==> src/rtl/wheel_speed_loop.sv <==
// Closed-loop speed controller for one wheel: x4 quadrature count over a fixed window,
// PI control with anti-windup, and a period-synchronous PWM with H-bridge direction.
module wheel_speed_loop #(
    parameter int CNT_W      = 16,
    parameter int WIN_CYCLES = 8388608,
    parameter int PWM_W      = 8,
    parameter int GAIN_W     = 8,
    parameter int GAIN_FRAC  = 4,
    parameter int ACC_W      = 24
) (
    input  logic                    WHEEL_SPEED_LOOP_CLOCK,
    input  logic                    WHEEL_SPEED_LOOP_RESET_InLow,
    input  logic                    WHEEL_SPEED_LOOP_ENABLE_In,
    input  logic signed [CNT_W-1:0] WHEEL_SPEED_LOOP_SETPOINT_InBus,
    input  logic [GAIN_W-1:0]       WHEEL_SPEED_LOOP_KP_InBus,
    input  logic [GAIN_W-1:0]       WHEEL_SPEED_LOOP_KI_InBus,
    input  logic                    WHEEL_SPEED_LOOP_ENCA_In,
    input  logic                    WHEEL_SPEED_LOOP_ENCB_In,
    input  logic                    WHEEL_SPEED_LOOP_PWMCE_In,
    input  logic                    WHEEL_SPEED_LOOP_CLRQERR_In,
    output logic                    WHEEL_SPEED_LOOP_PWM_Out,
    output logic [1:0]              WHEEL_SPEED_LOOP_DIR_OutBus,
    output logic [PWM_W-1:0]        WHEEL_SPEED_LOOP_DUTY_OutBus,
    output logic signed [CNT_W-1:0] WHEEL_SPEED_LOOP_MEAS_OutBus,
    output logic                    WHEEL_SPEED_LOOP_SAMPLE_Out,
    output logic                    WHEEL_SPEED_LOOP_QERR_Out
);

    localparam int WIN_W  = (WIN_CYCLES > 1) ? $clog2(WIN_CYCLES) : 1;
    localparam int ERR_W  = CNT_W + 1;
    localparam int PROD_W = ERR_W + GAIN_W + 1;
    localparam int SUM_W  = ((PROD_W > ACC_W) ? PROD_W : ACC_W) + 2;

    localparam logic signed [CNT_W-1:0] CNT_MAX = $signed({1'b0, {(CNT_W-1){1'b1}}});
    localparam logic signed [CNT_W-1:0] CNT_MIN = $signed({1'b1, {(CNT_W-2){1'b0}}, 1'b1});
    localparam logic signed [SUM_W-1:0] ACC_MAX = $signed({{(SUM_W-ACC_W+1){1'b0}}, {(ACC_W-1){1'b1}}});
    localparam logic signed [SUM_W-1:0] ACC_MIN = $signed({{(SUM_W-ACC_W+1){1'b1}}, {(ACC_W-1){1'b0}}});
    localparam logic signed [SUM_W-1:0] U_MAX   = $signed({{(SUM_W-PWM_W){1'b0}}, {PWM_W{1'b1}}});
    localparam logic signed [SUM_W-1:0] U_MIN   = -U_MAX;

    logic clk;
    logic rst_n;
    logic enable;

    assign clk    = WHEEL_SPEED_LOOP_CLOCK;
    assign rst_n  = WHEEL_SPEED_LOOP_RESET_InLow;
    assign enable = WHEEL_SPEED_LOOP_ENABLE_In;

    logic [1:0]              enc_meta_reg, enc_sync_reg, enc_hist_reg;
    logic [1:0]              pos_cur, pos_prev, pos_diff;
    logic                    step_up, step_dn, step_bad;
    logic signed [CNT_W-1:0] acc_reg, acc_next, meas_reg;
    logic [WIN_W-1:0]        win_cnt_reg;
    logic                    win_last, sample_reg, qerr_reg;

    always_ff @(posedge clk or negedge rst_n) begin
        if (!rst_n) begin
            enc_meta_reg <= '0;
            enc_sync_reg <= '0;
            enc_hist_reg <= '0;
        end else begin
            enc_meta_reg <= {WHEEL_SPEED_LOOP_ENCA_In, WHEEL_SPEED_LOOP_ENCB_In};
            enc_sync_reg <= enc_meta_reg;
            enc_hist_reg <= enc_sync_reg;
        end
    end

    // Gray state -> binary position, so the sign of a legal move is a modulo-4 difference.
    assign pos_cur  = {enc_sync_reg[1], enc_sync_reg[1] ^ enc_sync_reg[0]};
    assign pos_prev = {enc_hist_reg[1], enc_hist_reg[1] ^ enc_hist_reg[0]};
    assign pos_diff = pos_cur - pos_prev;
    assign step_up  = (pos_diff == 2'd1);
    assign step_dn  = (pos_diff == 2'd3);
    assign step_bad = (pos_diff == 2'd2);

    always_comb begin
        acc_next = acc_reg;
        if (step_up && (acc_reg != CNT_MAX))
            acc_next = acc_reg + CNT_W'(1);
        else if (step_dn && (acc_reg != CNT_MIN))
            acc_next = acc_reg - CNT_W'(1);
    end

    assign win_last = (win_cnt_reg == WIN_W'(WIN_CYCLES - 1));

    always_ff @(posedge clk or negedge rst_n) begin
        if (!rst_n) begin
            win_cnt_reg <= '0;
            acc_reg     <= '0;
            meas_reg    <= '0;
            sample_reg  <= 1'b0;
        end else if (win_last) begin
            win_cnt_reg <= '0;
            acc_reg     <= '0;
            meas_reg    <= acc_next;
            sample_reg  <= 1'b1;
        end else begin
            win_cnt_reg <= win_cnt_reg + WIN_W'(1);
            acc_reg     <= acc_next;
            sample_reg  <= 1'b0;
        end
    end

    // A new error wins over a simultaneous clear.
    always_ff @(posedge clk or negedge rst_n) begin
        if (!rst_n)
            qerr_reg <= 1'b0;
        else if (step_bad)
            qerr_reg <= 1'b1;
        else if (WHEEL_SPEED_LOOP_CLRQERR_In)
            qerr_reg <= 1'b0;
    end

    logic signed [ERR_W-1:0]  err_reg;
    logic                     stage2_reg, sp_zero_reg;
    logic signed [ACC_W-1:0]  integ_reg, cand;
    logic signed [PROD_W-1:0] p_full, i_full;
    logic signed [SUM_W-1:0]  i_sum, u_full;
    logic                     sat_hi, sat_lo, err_pos, err_neg, integ_hold;
    logic [PWM_W-1:0]         duty_val, duty_reg;
    logic [1:0]               dir_val, dir_reg;

    always_ff @(posedge clk or negedge rst_n) begin
        if (!rst_n) begin
            err_reg     <= '0;
            sp_zero_reg <= 1'b0;
            stage2_reg  <= 1'b0;
        end else begin
            stage2_reg <= sample_reg & enable;
            if (sample_reg) begin
                err_reg     <= ERR_W'(WHEEL_SPEED_LOOP_SETPOINT_InBus) - ERR_W'(meas_reg);
                sp_zero_reg <= (WHEEL_SPEED_LOOP_SETPOINT_InBus == '0);
            end
        end
    end

    assign p_full = PROD_W'(err_reg) * PROD_W'($signed({1'b0, WHEEL_SPEED_LOOP_KP_InBus}));
    assign i_full = PROD_W'(err_reg) * PROD_W'($signed({1'b0, WHEEL_SPEED_LOOP_KI_InBus}));
    assign i_sum  = SUM_W'(integ_reg) + SUM_W'(i_full);

    always_comb begin
        cand = ACC_W'(i_sum);
        if (i_sum > ACC_MAX)
            cand = ACC_W'(ACC_MAX);
        else if (i_sum < ACC_MIN)
            cand = ACC_W'(ACC_MIN);
    end

    assign u_full     = (SUM_W'(p_full) + SUM_W'(cand)) >>> GAIN_FRAC;
    assign sat_hi     = (u_full > U_MAX);
    assign sat_lo     = (u_full < U_MIN);
    assign err_neg    = err_reg[ERR_W-1];
    assign err_pos    = !err_neg && (err_reg != '0);
    // Freeze the integrator only while it would push further into the active limit.
    assign integ_hold = (sat_hi && err_pos) || (sat_lo && err_neg);

    always_comb begin
        duty_val = '0;
        dir_val  = 2'b11;
        if (sat_hi || sat_lo)
            duty_val = '1;
        else if (u_full[SUM_W-1])
            duty_val = PWM_W'(-u_full);
        else
            duty_val = PWM_W'(u_full);
        if (u_full[SUM_W-1])
            dir_val = 2'b01;
        else if (u_full != '0)
            dir_val = 2'b10;
    end

    always_ff @(posedge clk or negedge rst_n) begin
        if (!rst_n) begin
            integ_reg <= '0;
            duty_reg  <= '0;
            dir_reg   <= 2'b00;
        end else if (!enable) begin
            integ_reg <= '0;
            duty_reg  <= '0;
            dir_reg   <= 2'b00;
        end else if (stage2_reg) begin
            if (sp_zero_reg) begin
                integ_reg <= '0;
                duty_reg  <= '0;
                dir_reg   <= 2'b11;
            end else begin
                if (!integ_hold)
                    integ_reg <= cand;
                duty_reg <= duty_val;
                dir_reg  <= dir_val;
            end
        end
    end

    logic [PWM_W-1:0] pwm_cnt_reg, active_duty_reg;
    logic             pwm_wrap, pwm_reg;

    assign pwm_wrap = WHEEL_SPEED_LOOP_PWMCE_In && (pwm_cnt_reg == '1);

    // Active duty only reloads on the period wrap so a period is never cut short or stretched.
    always_ff @(posedge clk or negedge rst_n) begin
        if (!rst_n) begin
            pwm_cnt_reg     <= '0;
            active_duty_reg <= '0;
            pwm_reg         <= 1'b0;
        end else begin
            if (WHEEL_SPEED_LOOP_PWMCE_In)
                pwm_cnt_reg <= pwm_cnt_reg + PWM_W'(1);
            if (!enable)
                active_duty_reg <= '0;
            else if (pwm_wrap)
                active_duty_reg <= duty_reg;
            pwm_reg <= enable && (pwm_cnt_reg < active_duty_reg);
        end
    end

    assign WHEEL_SPEED_LOOP_PWM_Out     = pwm_reg;
    assign WHEEL_SPEED_LOOP_DIR_OutBus  = dir_reg;
    assign WHEEL_SPEED_LOOP_DUTY_OutBus = duty_reg;
    assign WHEEL_SPEED_LOOP_MEAS_OutBus = meas_reg;
    assign WHEEL_SPEED_LOOP_SAMPLE_Out  = sample_reg;
    assign WHEEL_SPEED_LOOP_QERR_Out    = qerr_reg;

endmodule
==> config.mk <==
export PLATFORM = ihp-sg13g2
export DESIGN_NAME = wheel_speed_loop
export DESIGN_NICKNAME = d
export VERILOG_FILES = /design/src/rtl/wheel_speed_loop.sv
export SDC_FILE = /design/constraint.sdc
export NUM_CORES = 1
export LEC_CHECK = 0
export BUFFER_PORTS_ARGS = -buffer_cell sg13g2_buf_4
export CAP_MARGIN = 20
export CORE_ASPECT_RATIO = 0.6
export CORE_MARGIN = 22
export CORE_UTILIZATION = 46
export DETAILED_ROUTE_END_ITERATION = 10
export SETUP_SLACK_MARGIN = 0.4
export SKIP_CTS_REPAIR_TIMING = 1
export SLEW_MARGIN = 20
export SYNTH_ARGS = -nofsm -noshare
export SYNTH_HDL_FRONTEND = slang
export SYNTH_SLANG_ARGS = --single-unit
==> constraint.sdc <==
create_clock -name WHEEL_SPEED_LOOP_CLOCK -period 8.27 [get_ports WHEEL_SPEED_LOOP_CLOCK]
set_input_delay 1.2405 -clock WHEEL_SPEED_LOOP_CLOCK [delete_from_list [all_inputs] [get_ports WHEEL_SPEED_LOOP_CLOCK]]
set_output_delay 1.2405 -clock WHEEL_SPEED_LOOP_CLOCK [all_outputs]
set_load 0.02 [all_outputs]
==> flow_summary_export.csv, run 1 <==
group,metric,value,unit
detailed_routing,wl_per_cell,26.9,um
sta,worst_slew_pin_slew,527,ps
synthesis,yosys_warnings,1,
placed_design,dpl_cell_area,40400,um2
power_and_ir_drop,leakagePower,3070,nW
power_and_ir_drop,vdd_ir_drop_max,12.7,mV
detailed_routing,ant_nets,0,
outcome,status,"complete, but fails checks",
sta,rsz0062_at_grt,"no",
cells_and_area,fillers,5476,
sta,max_clock_freq,0.132,GHz
detailed_routing,firstDrtPassIters,5,
critical_path,critical_path_class,"in2reg",
cells_and_area,antenna_cells,0,
critical_path,slowest_delay,310,ps
critical_path,critPathLaunchType,"input port",
global_routing,grt_pass1_wl,149000,um
clocking,clk_latency,300,ps
die,initial_core_util,0.462,
die,die_x,430,um
detailed_routing,via_count,23400,
synthesis,synth_area,41100,um2
cells_and_area,drive_gt1_frac,0.0481,
cells_and_area,largest_register_ff_count,24,
placed_design,gp_congestion,0.532,
global_routing,antenna_found_initial,0,
critical_path,end_kind,"flop",
run,cap_violations,0,
synthesis,ys_ff_latch,133,
global_routing,grt_max_degree,17,
placed_design,hpwl,80700,um
critical_path,path_common_cell,"o21ai_1",
sta,drv_fanout,1,
power_and_ir_drop,cellPowerDensity,184,nW/um2
clocking,htree_levels,5,
sta,clock_skew,26.2,ps
die,dieArea,119000,um2
power_and_ir_drop,power.total,7.96,mW
cells_and_area,nets,3678,
clocking,cts_buffers,49,
outcome,violations,"fanout limit",
die,die_h,276,um
global_routing,grt_usage,0.105,
critical_path,slowest_stage,"a221oi_1",
global_routing,first_global_vias,23000,
clocking,clock_path_buffers,3,
die,core_area,89000,um2
placed_design,port-buffer-count,67,
sta,fin_crit,7580,ps
sta,final-max-slew-violation-count,0,
synthesis,syn_inst,3560,
die,placementRows,61,
die,nWellTaps,0,
synthesis,syn_avg_cell_area,11.6,um2
synthesis,ys_seq_area_frac,0.158,
critical_path,crit_required,8440,ps
critical_path,reg2reg_from,"err_reg[11]",
sta,post-route-period-util,0.916,
sta,hold_violations,0,
clocking,cts_root_buf,"buf_16",
clocking,clkTransAtPathRegs,20,ps
die,ios,68,
synthesis,synthesis.nets,3599,
detailed_routing,drc,0,
detailed_routing,first_iter_violations,1227,
clocking,cts_tree,"done",
sta,maxSlewHeadroom,0.790,
detailed_routing,vias_per_cell,6.43,
sta,tns,0,ps
clocking,cts.sinks,133,
critical_path,crit_start,"WHEEL_SPEED_LOOP_KI_InBus[5]",
hold_path,hp-start,"enc_meta_reg[1]",
cells_and_area,final_area,43300,um2
detailed_routing,routed_wl,98000,um
critical_path,cp_max_fo,8,
cells_and_area,syn2layout_area_growth,5.15,%
global_routing,grt-ovfl-total,0,
critical_path,worstPathArrival,7750,ps
sta,setup_violations,0,
hold_path,hold_path.class,"reg2reg",
synthesis,ys_types,35,
## cell usage in the layout (no fill, tap or decap), types with 49 or more instances in the layout
| cell | Yosys | routed |
|---|---|---|
| mux2_1 | 53 | 53 |
| o21ai_1 | 365 | 365 |
| dfrbpq_1 | 133 | 133 |
| nand2_1 | 534 | 534 |
| nor2_1 | 253 | 252 |
| buf_16 | 0 | 49 |
| buf_4 | 56 | 72 |
| a22oi_1 | 82 | 82 |
| xor2_1 | 152 | 152 |
| nand4_1 | 70 | 70 |
| a21o_1 | 79 | 79 |
| nand2b_1 | 80 | 80 |
| a221oi_1 | 50 | 50 |
| buf_1 | 202 | 280 |
| nand3_1 | 99 | 99 |
| and2_1 | 132 | 132 |
| a21oi_1 | 230 | 228 |
| nor3_1 | 60 | 59 |
| xnor2_1 | 439 | 439 |
| inv_1 | 126 | 131 |
| or2_1 | 90 | 90 |
## worst max-delay path, delay by kind of cell
family	cells	cell delay, ps
compound gates	16	2520
xor+xnor	6	1210
buf+inv	8	1120
mux	1	160
simple gates	9	1490
## cells in the mapped netlist
library cell / n / area [um2]
nand2_1: 534 / 3880
xnor2_1: 439 / 6370
o21ai_1: 365 / 3310
nor2_1: 253 / 1840
a21oi_1: 230 / 2090
buf_1: 202 / 1470
xor2_1: 152 / 2210
dfrbpq_1: 133 / 6520
and2_1: 132 / 1200
inv_1: 126 / 686
nand3_1: 99 / 898
or2_1: 90 / 816
a22oi_1: 82 / 890
nand2b_1: 80 / 726
a21o_1: 79 / 1000
nand4_1: 70 / 762
buf_2: 63 / 572
nor3_1: 60 / 544
buf_4: 56 / 813
mux2_1: 53 / 962
a221oi_1: 50 / 726
nor2b_1: 43 / 390
nor4_1: 28 / 305
buf_8: 27 / 637
or3_1: 27 / 343
nand3b_1: 22 / 279
and3_1: 18 / 229
and4_1: 11 / 160
or4_1: 11 / 160
a21oi_2: 7 / 102
nand2_2: 5 / 54.4
nor2_2: 4 / 43.5
nor3_2: 4 / 65.3
nor4_2: 4 / 87.1
nor2b_2: 1 / 12.7
## where the power goes
group / switching, mW / internal, mW / total, mW
registers: 0.0389 / 0.932 / 0.971
clock network: 0.315 / 0.859 / 1.18
logic: 3.57 / 2.24 / 5.81
## cell families after synthesis
| logic type | Yosys count | share of synthesized area |
|---|---|---|
| XOR/XNOR | 591 | 0.209 |
| AO/OA/AOI/OAI | 813 | 0.197 |
| buffers and inverters | 474 | 0.101 |
| multiplexers | 53 | 0.0234 |
| flip-flops | 133 | 0.158 |
| AND/OR/NAND/NOR | 1496 | 0.311 |
## metrics by stage
stage | util | setup WS [ps] | hold slack [ps] | instances
2_1_floorplan | - | 1950 | 184 | 3560
3_3_place_gp | 0.454 | 281 | 186 | 3523
3_5_place_dp | 0.454 | 118 | 186 | 3523
4_1_cts | 0.479 | 400 | 190 | 3577
5_1_grt | 0.486 | 296 | 192 | 3642
6_report | 0.486 | 691 | 187 | 3642
## path summary, 6_finish.rpt
kind	cells after the start	endpoint	slack [ps]
setup / recovery	40	integ_reg[13]	690
hold / removal	0	enc_sync_reg[1]	190
setup reg to reg	42	integ_reg[13]	1300
hold reg to reg	0	enc_sync_reg[1]	190
max in group asynchronous	6	win_cnt_reg[0]	5920
min in group asynchronous	1	sp_zero_reg	1190
## routing by layer
metal	global-route usage	wire length (um)	part of all wire	vias up
Metal5	0.00340	1100	0.011	-
Metal4	0.000954	2730	0.028	40
Metal2	0.204	41900	0.43	10700
Metal1	-	-	-	12100
Metal3	0.208	52200	0.53	576
## layout make-up
| cell class | instances | area, um2 | area share |
|---|---|---|---|
| repair buffers | 376 | 3320 | 0.0768 |
| clock inverters | 5 | 27.2 | 0.000629 |
| clock buffers | 49 | 2220 | 0.0514 |
| multi-input cells | 2953 | 30500 | 0.705 |
| flip-flops and latches | 133 | 6520 | 0.151 |
| inverters | 126 | 686 | 0.0159 |
(Power assumes the default switching activity.)
==> inputs of run 2 (changes only) <==
- PLACE_DENSITY: default -> 0.71
==> run 2 against run 1 <==
Net effect:
- the run still ends with fanout limit unresolved
- worst setup slack got worse by 48 ps
- core utilization is essentially flat
- sequential power barely moved
- cell count about the same
- clock power is essentially flat
- via count increased by 1.4%
- total power shrank 0.44%
- worst hold slack better by 2.4 ps
- count of clock-buffer cells in the layout stayed put
- flip-flop and latch count unchanged
- register-to-register slack got worse by 160 ps
- first-iteration DRC count increased by 18%
- critical path type unchanged
- critical endpoint unchanged
==> flow_summary_export.csv, run 2 (same netlist as run 1, synthesis figures left out) <==
group,metric,value,unit
sta,drv_fanout,1,
die,core_area,89000,um2
sta,clock_skew,9.57,ps
cells_and_area,fillers,5531,
sta,tns,0,ps
cells_and_area,final_common_cell,"nand2_1",
cells_and_area,nets,3675,
global_routing,grt-ovfl-total,0,
critical_path,worstPathArrival,7790,ps
placed_design,gp_congestion,0.532,
clocking,clk_latency,300,ps
global_routing,grt_max_degree,17,
clocking,clkTransAtPathRegs,20,ps
cells_and_area,final_area,43200,um2
sta,post-route-period-util,0.922,
die,die_x,430,um
placed_design,hpwl,80300,um
critical_path,critical_path_class,"in2reg",
power_and_ir_drop,vdd_ir_drop_max,10.6,mV
sta,hold_violations,0,
cells_and_area,drive_gt1_frac,0.0475,
outcome,violations,"fanout limit",
power_and_ir_drop,leakagePower,3060,nW
placed_design,dpl_cell_area,40400,um2
critical_path,critPathLaunchType,"input port",
detailed_routing,vias_per_cell,6.53,
die,die_h,276,um
sta,final-max-slew-violation-count,0,
power_and_ir_drop,cellPowerDensity,183,nW/um2
cells_and_area,final_cell_mix,"nand2_1, xnor2_1, o21ai_1",
detailed_routing,routed_wl,97100,um
outcome,status,"complete, but fails checks",
hold_path,hold_path.class,"reg2reg",
global_routing,antenna_found_initial,0,
die,dieArea,119000,um2
clocking,cts_tree,"done",
cells_and_area,multi_input_area,30500,um2
sta,whs,190,ps
die,nWellTaps,0,
global_routing,grt_pass1_wl,148000,um
critical_path,crit_required,8440,ps
sta,worst_slew_pin_slew,476,ps
sta,max_clock_freq,0.131,GHz
global_routing,grt_usage,0.103,
detailed_routing,via_count,23700,
sta,setup_violations,0,
cells_and_area,area.sequential,6520,um2
placed_design,port-buffer-count,67,
clocking,htree_levels,5,
critical_path,path_common_cell,"o21ai_1",
clocking,cts_root_buf,"buf_16",
critical_path,slowest_delay,260,ps
detailed_routing,drc,0,
clocking,cts_buffers,49,
sta,fin_crit,7630,ps
cells_and_area,largest_register_ff_count,24,
detailed_routing,wl_per_cell,26.7,um
cells_and_area,syn2layout_area_growth,5.05,%
detailed_routing,ant_nets,0,
clocking,cts.sinks,133,
cells_and_area,antenna_cells,0,
global_routing,first_global_vias,23000,
sta,rsz0062_at_grt,"no",
critical_path,slowest_stage,"o21ai_1",
die,placementRows,61,
critical_path,cp_max_fo,8,
critical_path,end_kind,"flop",
die,initial_core_util,0.462,
detailed_routing,firstDrtPassIters,7,
sta,maxSlewHeadroom,0.810,
detailed_routing,first_iter_violations,1451,
run,cap_violations,0,
die,ios,68,
clocking,clock_path_buffers,3,
## run 2: metal layers
layer   routed length [um]  track usage  up-vias
Metal5                 930      0.00266        -
Metal4                3650      0.00127       63
Metal3               50800        0.201      776
Metal2               41700        0.206    10800
Metal1                   -            -    12100
## run 2: critical path, delay by kind of cell
kind                   cells  cell delay (ps)
XOR/XNOR                   6             1080
AO/OA/AOI/OAI             15             2400
multiplexers               2              300
buffers and inverters     11             1580
AND/OR/NAND/NOR            8             1200
## run 2: worst paths after layout
check / startpoint / end / slack, ps / cells past startpoint
worst max-delay path: WHEEL_SPEED_LOOP_KI_InBus[4] / integ_reg[13] / 640 / 42
worst min-delay path: enc_meta_reg[1] / enc_sync_reg[1] / 190 / 0
worst max register to register: err_reg[5] / integ_reg[13] / 1140 / 41
worst min register to register: enc_meta_reg[1] / enc_sync_reg[1] / 190 / 0
max in group asynchronous: WHEEL_SPEED_LOOP_RESET_InLow / win_cnt_reg[13] / 5530 / 8
min in group asynchronous: WHEEL_SPEED_LOOP_RESET_InLow / WHEEL_SPEED_LOOP_DUTY_OutBus[6] / 1160 / 1
## run 2: power by group
group / total [mW] / switching (mW) / internal (mW)
Combinational: 5.79 / 3.55 / 2.24
Clock: 1.17 / 0.305 / 0.859
Sequential: 0.972 / 0.0392 / 0.932
## run 2: through the flow
stage | power (mW) | setup WS (ps) | std cells | utilization
floorplan | 5.43 | 1950 | 3560 | -
global placement | 6.25 | 430 | 3522 | 0.454
detailed placement | 6.32 | 168 | 3522 | 0.454
CTS | 7.53 | 502 | 3576 | 0.479
global route | 8.49 | 354 | 3639 | 0.486
finish | 7.93 | 643 | 3639 | 0.486
## run 2: layout make-up
type | instances | area share
multi-input combinational | 2953 | 0.706
sequential | 133 | 0.151
timing repair buffer | 373 | 0.0757
clock buffer | 49 | 0.0514
inverter | 126 | 0.0159
clock inverter | 5 | 0.000630
==> inputs of run 3 (changes only) <==
- PLACE_DENSITY: 0.71 -> 0.67
==> run 3 against run 2 <==
Net effect:
- the flow still finishes with violations (fanout limit)
- sequential power barely moved
- register-to-register slack improved by 100 ps
- total power increased by 2.1%
- count of clock-buffer cells in the layout is the same
- worst hold slack improved by 2.4 ps
- fmax is 0.20% higher
- combinational power increased by 3%
- largest power group unchanged
- global-route usage up 0.11 points
- sequential share of layout area fell by 0.22 points
- highest routed layer unchanged
- cell count rose by 1.9%
- largest cell class unchanged
==> flow_summary_export.csv, run 3 (same netlist as run 1, synthesis figures left out) <==
group,metric,value,unit
sta,rsz0062_at_grt,"yes",
detailed_routing,via_count,23700,
critical_path,critical_path_class,"in2reg",
cells_and_area,final_area,43900,um2
hold_path,hold_path.class,"reg2reg",
critical_path,critPathLaunchType,"input port",
power_and_ir_drop,pwr-share-seq,0.120,
detailed_routing,vias_per_cell,6.38,
sta,worst_slew_pin_slew,605,ps
critical_path,slowest_delay,360,ps
detailed_routing,wl_per_cell,26.6,um
sta,tns,0,ps
global_routing,grt_usage,0.104,
run,cap_violations,0,
sta,fin_crit,7610,ps
detailed_routing,drc,0,
clocking,clock_path_buffers,3,
die,dieArea,119000,um2
sta,drv_fanout,1,
global_routing,first_global_vias,22800,
cells_and_area,drive_gt1_frac,0.0547,
power_and_ir_drop,clockPowerShare,0.145,
critical_path,end_kind,"flop",
power_and_ir_drop,power_frac_comb,0.735,
clocking,cts_root_buf,"buf_16",
placed_design,dpl_cell_area,40500,um2
sta,whs,192,ps
clocking,clk_latency,310,ps
cells_and_area,syn2layout_area_growth,6.62,%
critical_path,crit_required,8440,ps
sta,max_clock_freq,0.131,GHz
detailed_routing,firstDrtPassIters,5,
placed_design,hpwl,81400,um
sta,clock_skew,18.2,ps
outcome,status,"complete, but fails checks",
die,core_area,89000,um2
detailed_routing,routed_wl,98700,um
power_and_ir_drop,vdd_ir_drop_max,13.3,mV
clocking,clkTransAtPathRegs,20,ps
power_and_ir_drop,netSwitchingFraction,0.492,
cells_and_area,final_common_cell,"nand2_1",
global_routing,grt_max_degree,17,
power_and_ir_drop,leakagePower,3040,nW
detailed_routing,first_iter_violations,1324,
die,placementRows,61,
die,nWellTaps,0,
power_and_ir_drop,intPower,4.10,mW
outcome,violations,"fanout limit",
die,initial_core_util,0.462,
sta,final-max-slew-violation-count,0,
sta,hold_violations,0,
sta,post-route-period-util,0.920,
clocking,cts.sinks,133,
detailed_routing,ant_nets,0,
cells_and_area,final_cell_mix,"nand2_1, xnor2_1, o21ai_1",
power_and_ir_drop,power_switching,3.98,mW
die,die_x,430,um
critical_path,slowest_stage,"a221oi_1",
power_and_ir_drop,cellPowerDensity,184,nW/um2
clocking,htree_levels,5,
placed_design,port-buffer-count,67,
placed_design,gp_congestion,0.516,
die,ios,68,
sta,setup_violations,0,
global_routing,antenna_found_initial,0,
global_routing,grt-ovfl-total,0,
cells_and_area,nets,3745,
sta,maxSlewHeadroom,0.759,
critical_path,path_common_cell,"buf_1",
critical_path,worstPathArrival,7780,ps
die,die_h,276,um
cells_and_area,antenna_cells,0,
critical_path,cp_max_fo,8,
clocking,cts_tree,"done",
cells_and_area,largest_register_ff_count,24,
clocking,cts_buffers,49,
global_routing,grt_pass1_wl,149000,um
run 3: worst paths after layout:
kind	from	to	slack, ps	cells after the start
max in group asynchronous	WHEEL_SPEED_LOOP_RESET_InLow	win_cnt_reg[20]	5880	6
setup / recovery	WHEEL_SPEED_LOOP_KI_InBus[0]	integ_reg[15]	660	43
hold / removal	enc_meta_reg[1]	enc_sync_reg[1]	190	0
min in group asynchronous	WHEEL_SPEED_LOOP_RESET_InLow	WHEEL_SPEED_LOOP_DUTY_OutBus[3]	1170	1
hold reg to reg	enc_meta_reg[1]	enc_sync_reg[1]	190	0
setup reg to reg	err_reg[8]	integ_reg[15]	1240	41
run 3: routing by layer:
| metal | vias up | global-route usage | routed length (um) | part of all wire |
|---|---|---|---|---|
| Metal1 | 12200 | - | - | - |
| Metal2 | 10700 | 0.205 | 42500 | 0.43 |
| Metal3 | 666 | 0.204 | 51900 | 0.53 |
| Metal4 | 69 | 0.000884 | 2840 | 0.029 |
| Metal5 | - | 0.00443 | 1430 | 0.015 |
run 3: per-stage QoR:
stage / worst slack, ps / power, mW / utilization / instances
floorplan: 1950 / 5.43 / - / 3560
global placement: 370 / 6.40 / 0.455 / 3535
detailed placement: 161 / 6.45 / 0.455 / 3535
CTS: 498 / 7.65 / 0.480 / 3589
global route: 282 / 8.71 / 0.493 / 3709
finish: 659 / 8.09 / 0.493 / 3709
run 3: power groups by stage:
stage / registers (mW) / logic, mW / clock network [mW]
floorplan: 0.950 / 4.48 / 0
global placement: 0.975 / 5.43 / 0
detailed placement: 0.974 / 5.47 / 0
CTS: 0.970 / 5.51 / 1.17
global route: 0.976 / 6.53 / 1.21
finish: 0.972 / 5.95 / 1.17
run 3: final cells by class:
type | instances | area (um2)
Clock buffer | 49 | 2220
Inverter | 126 | 686
Timing Repair Buffer | 443 | 3880
Multi-Input combinational cell | 2953 | 30500
Clock inverter | 5 | 27.2
Sequential cell | 133 | 6520
Fill cell | 5455 | 45100
run 3: critical path: cells and delay by family:
kind	cells	cell delay (ps)
XOR/XNOR	6	1030
AND/OR/NAND/NOR	16	2410
buffers and inverters	11	1610
AO/OA/AOI/OAI	10	1470
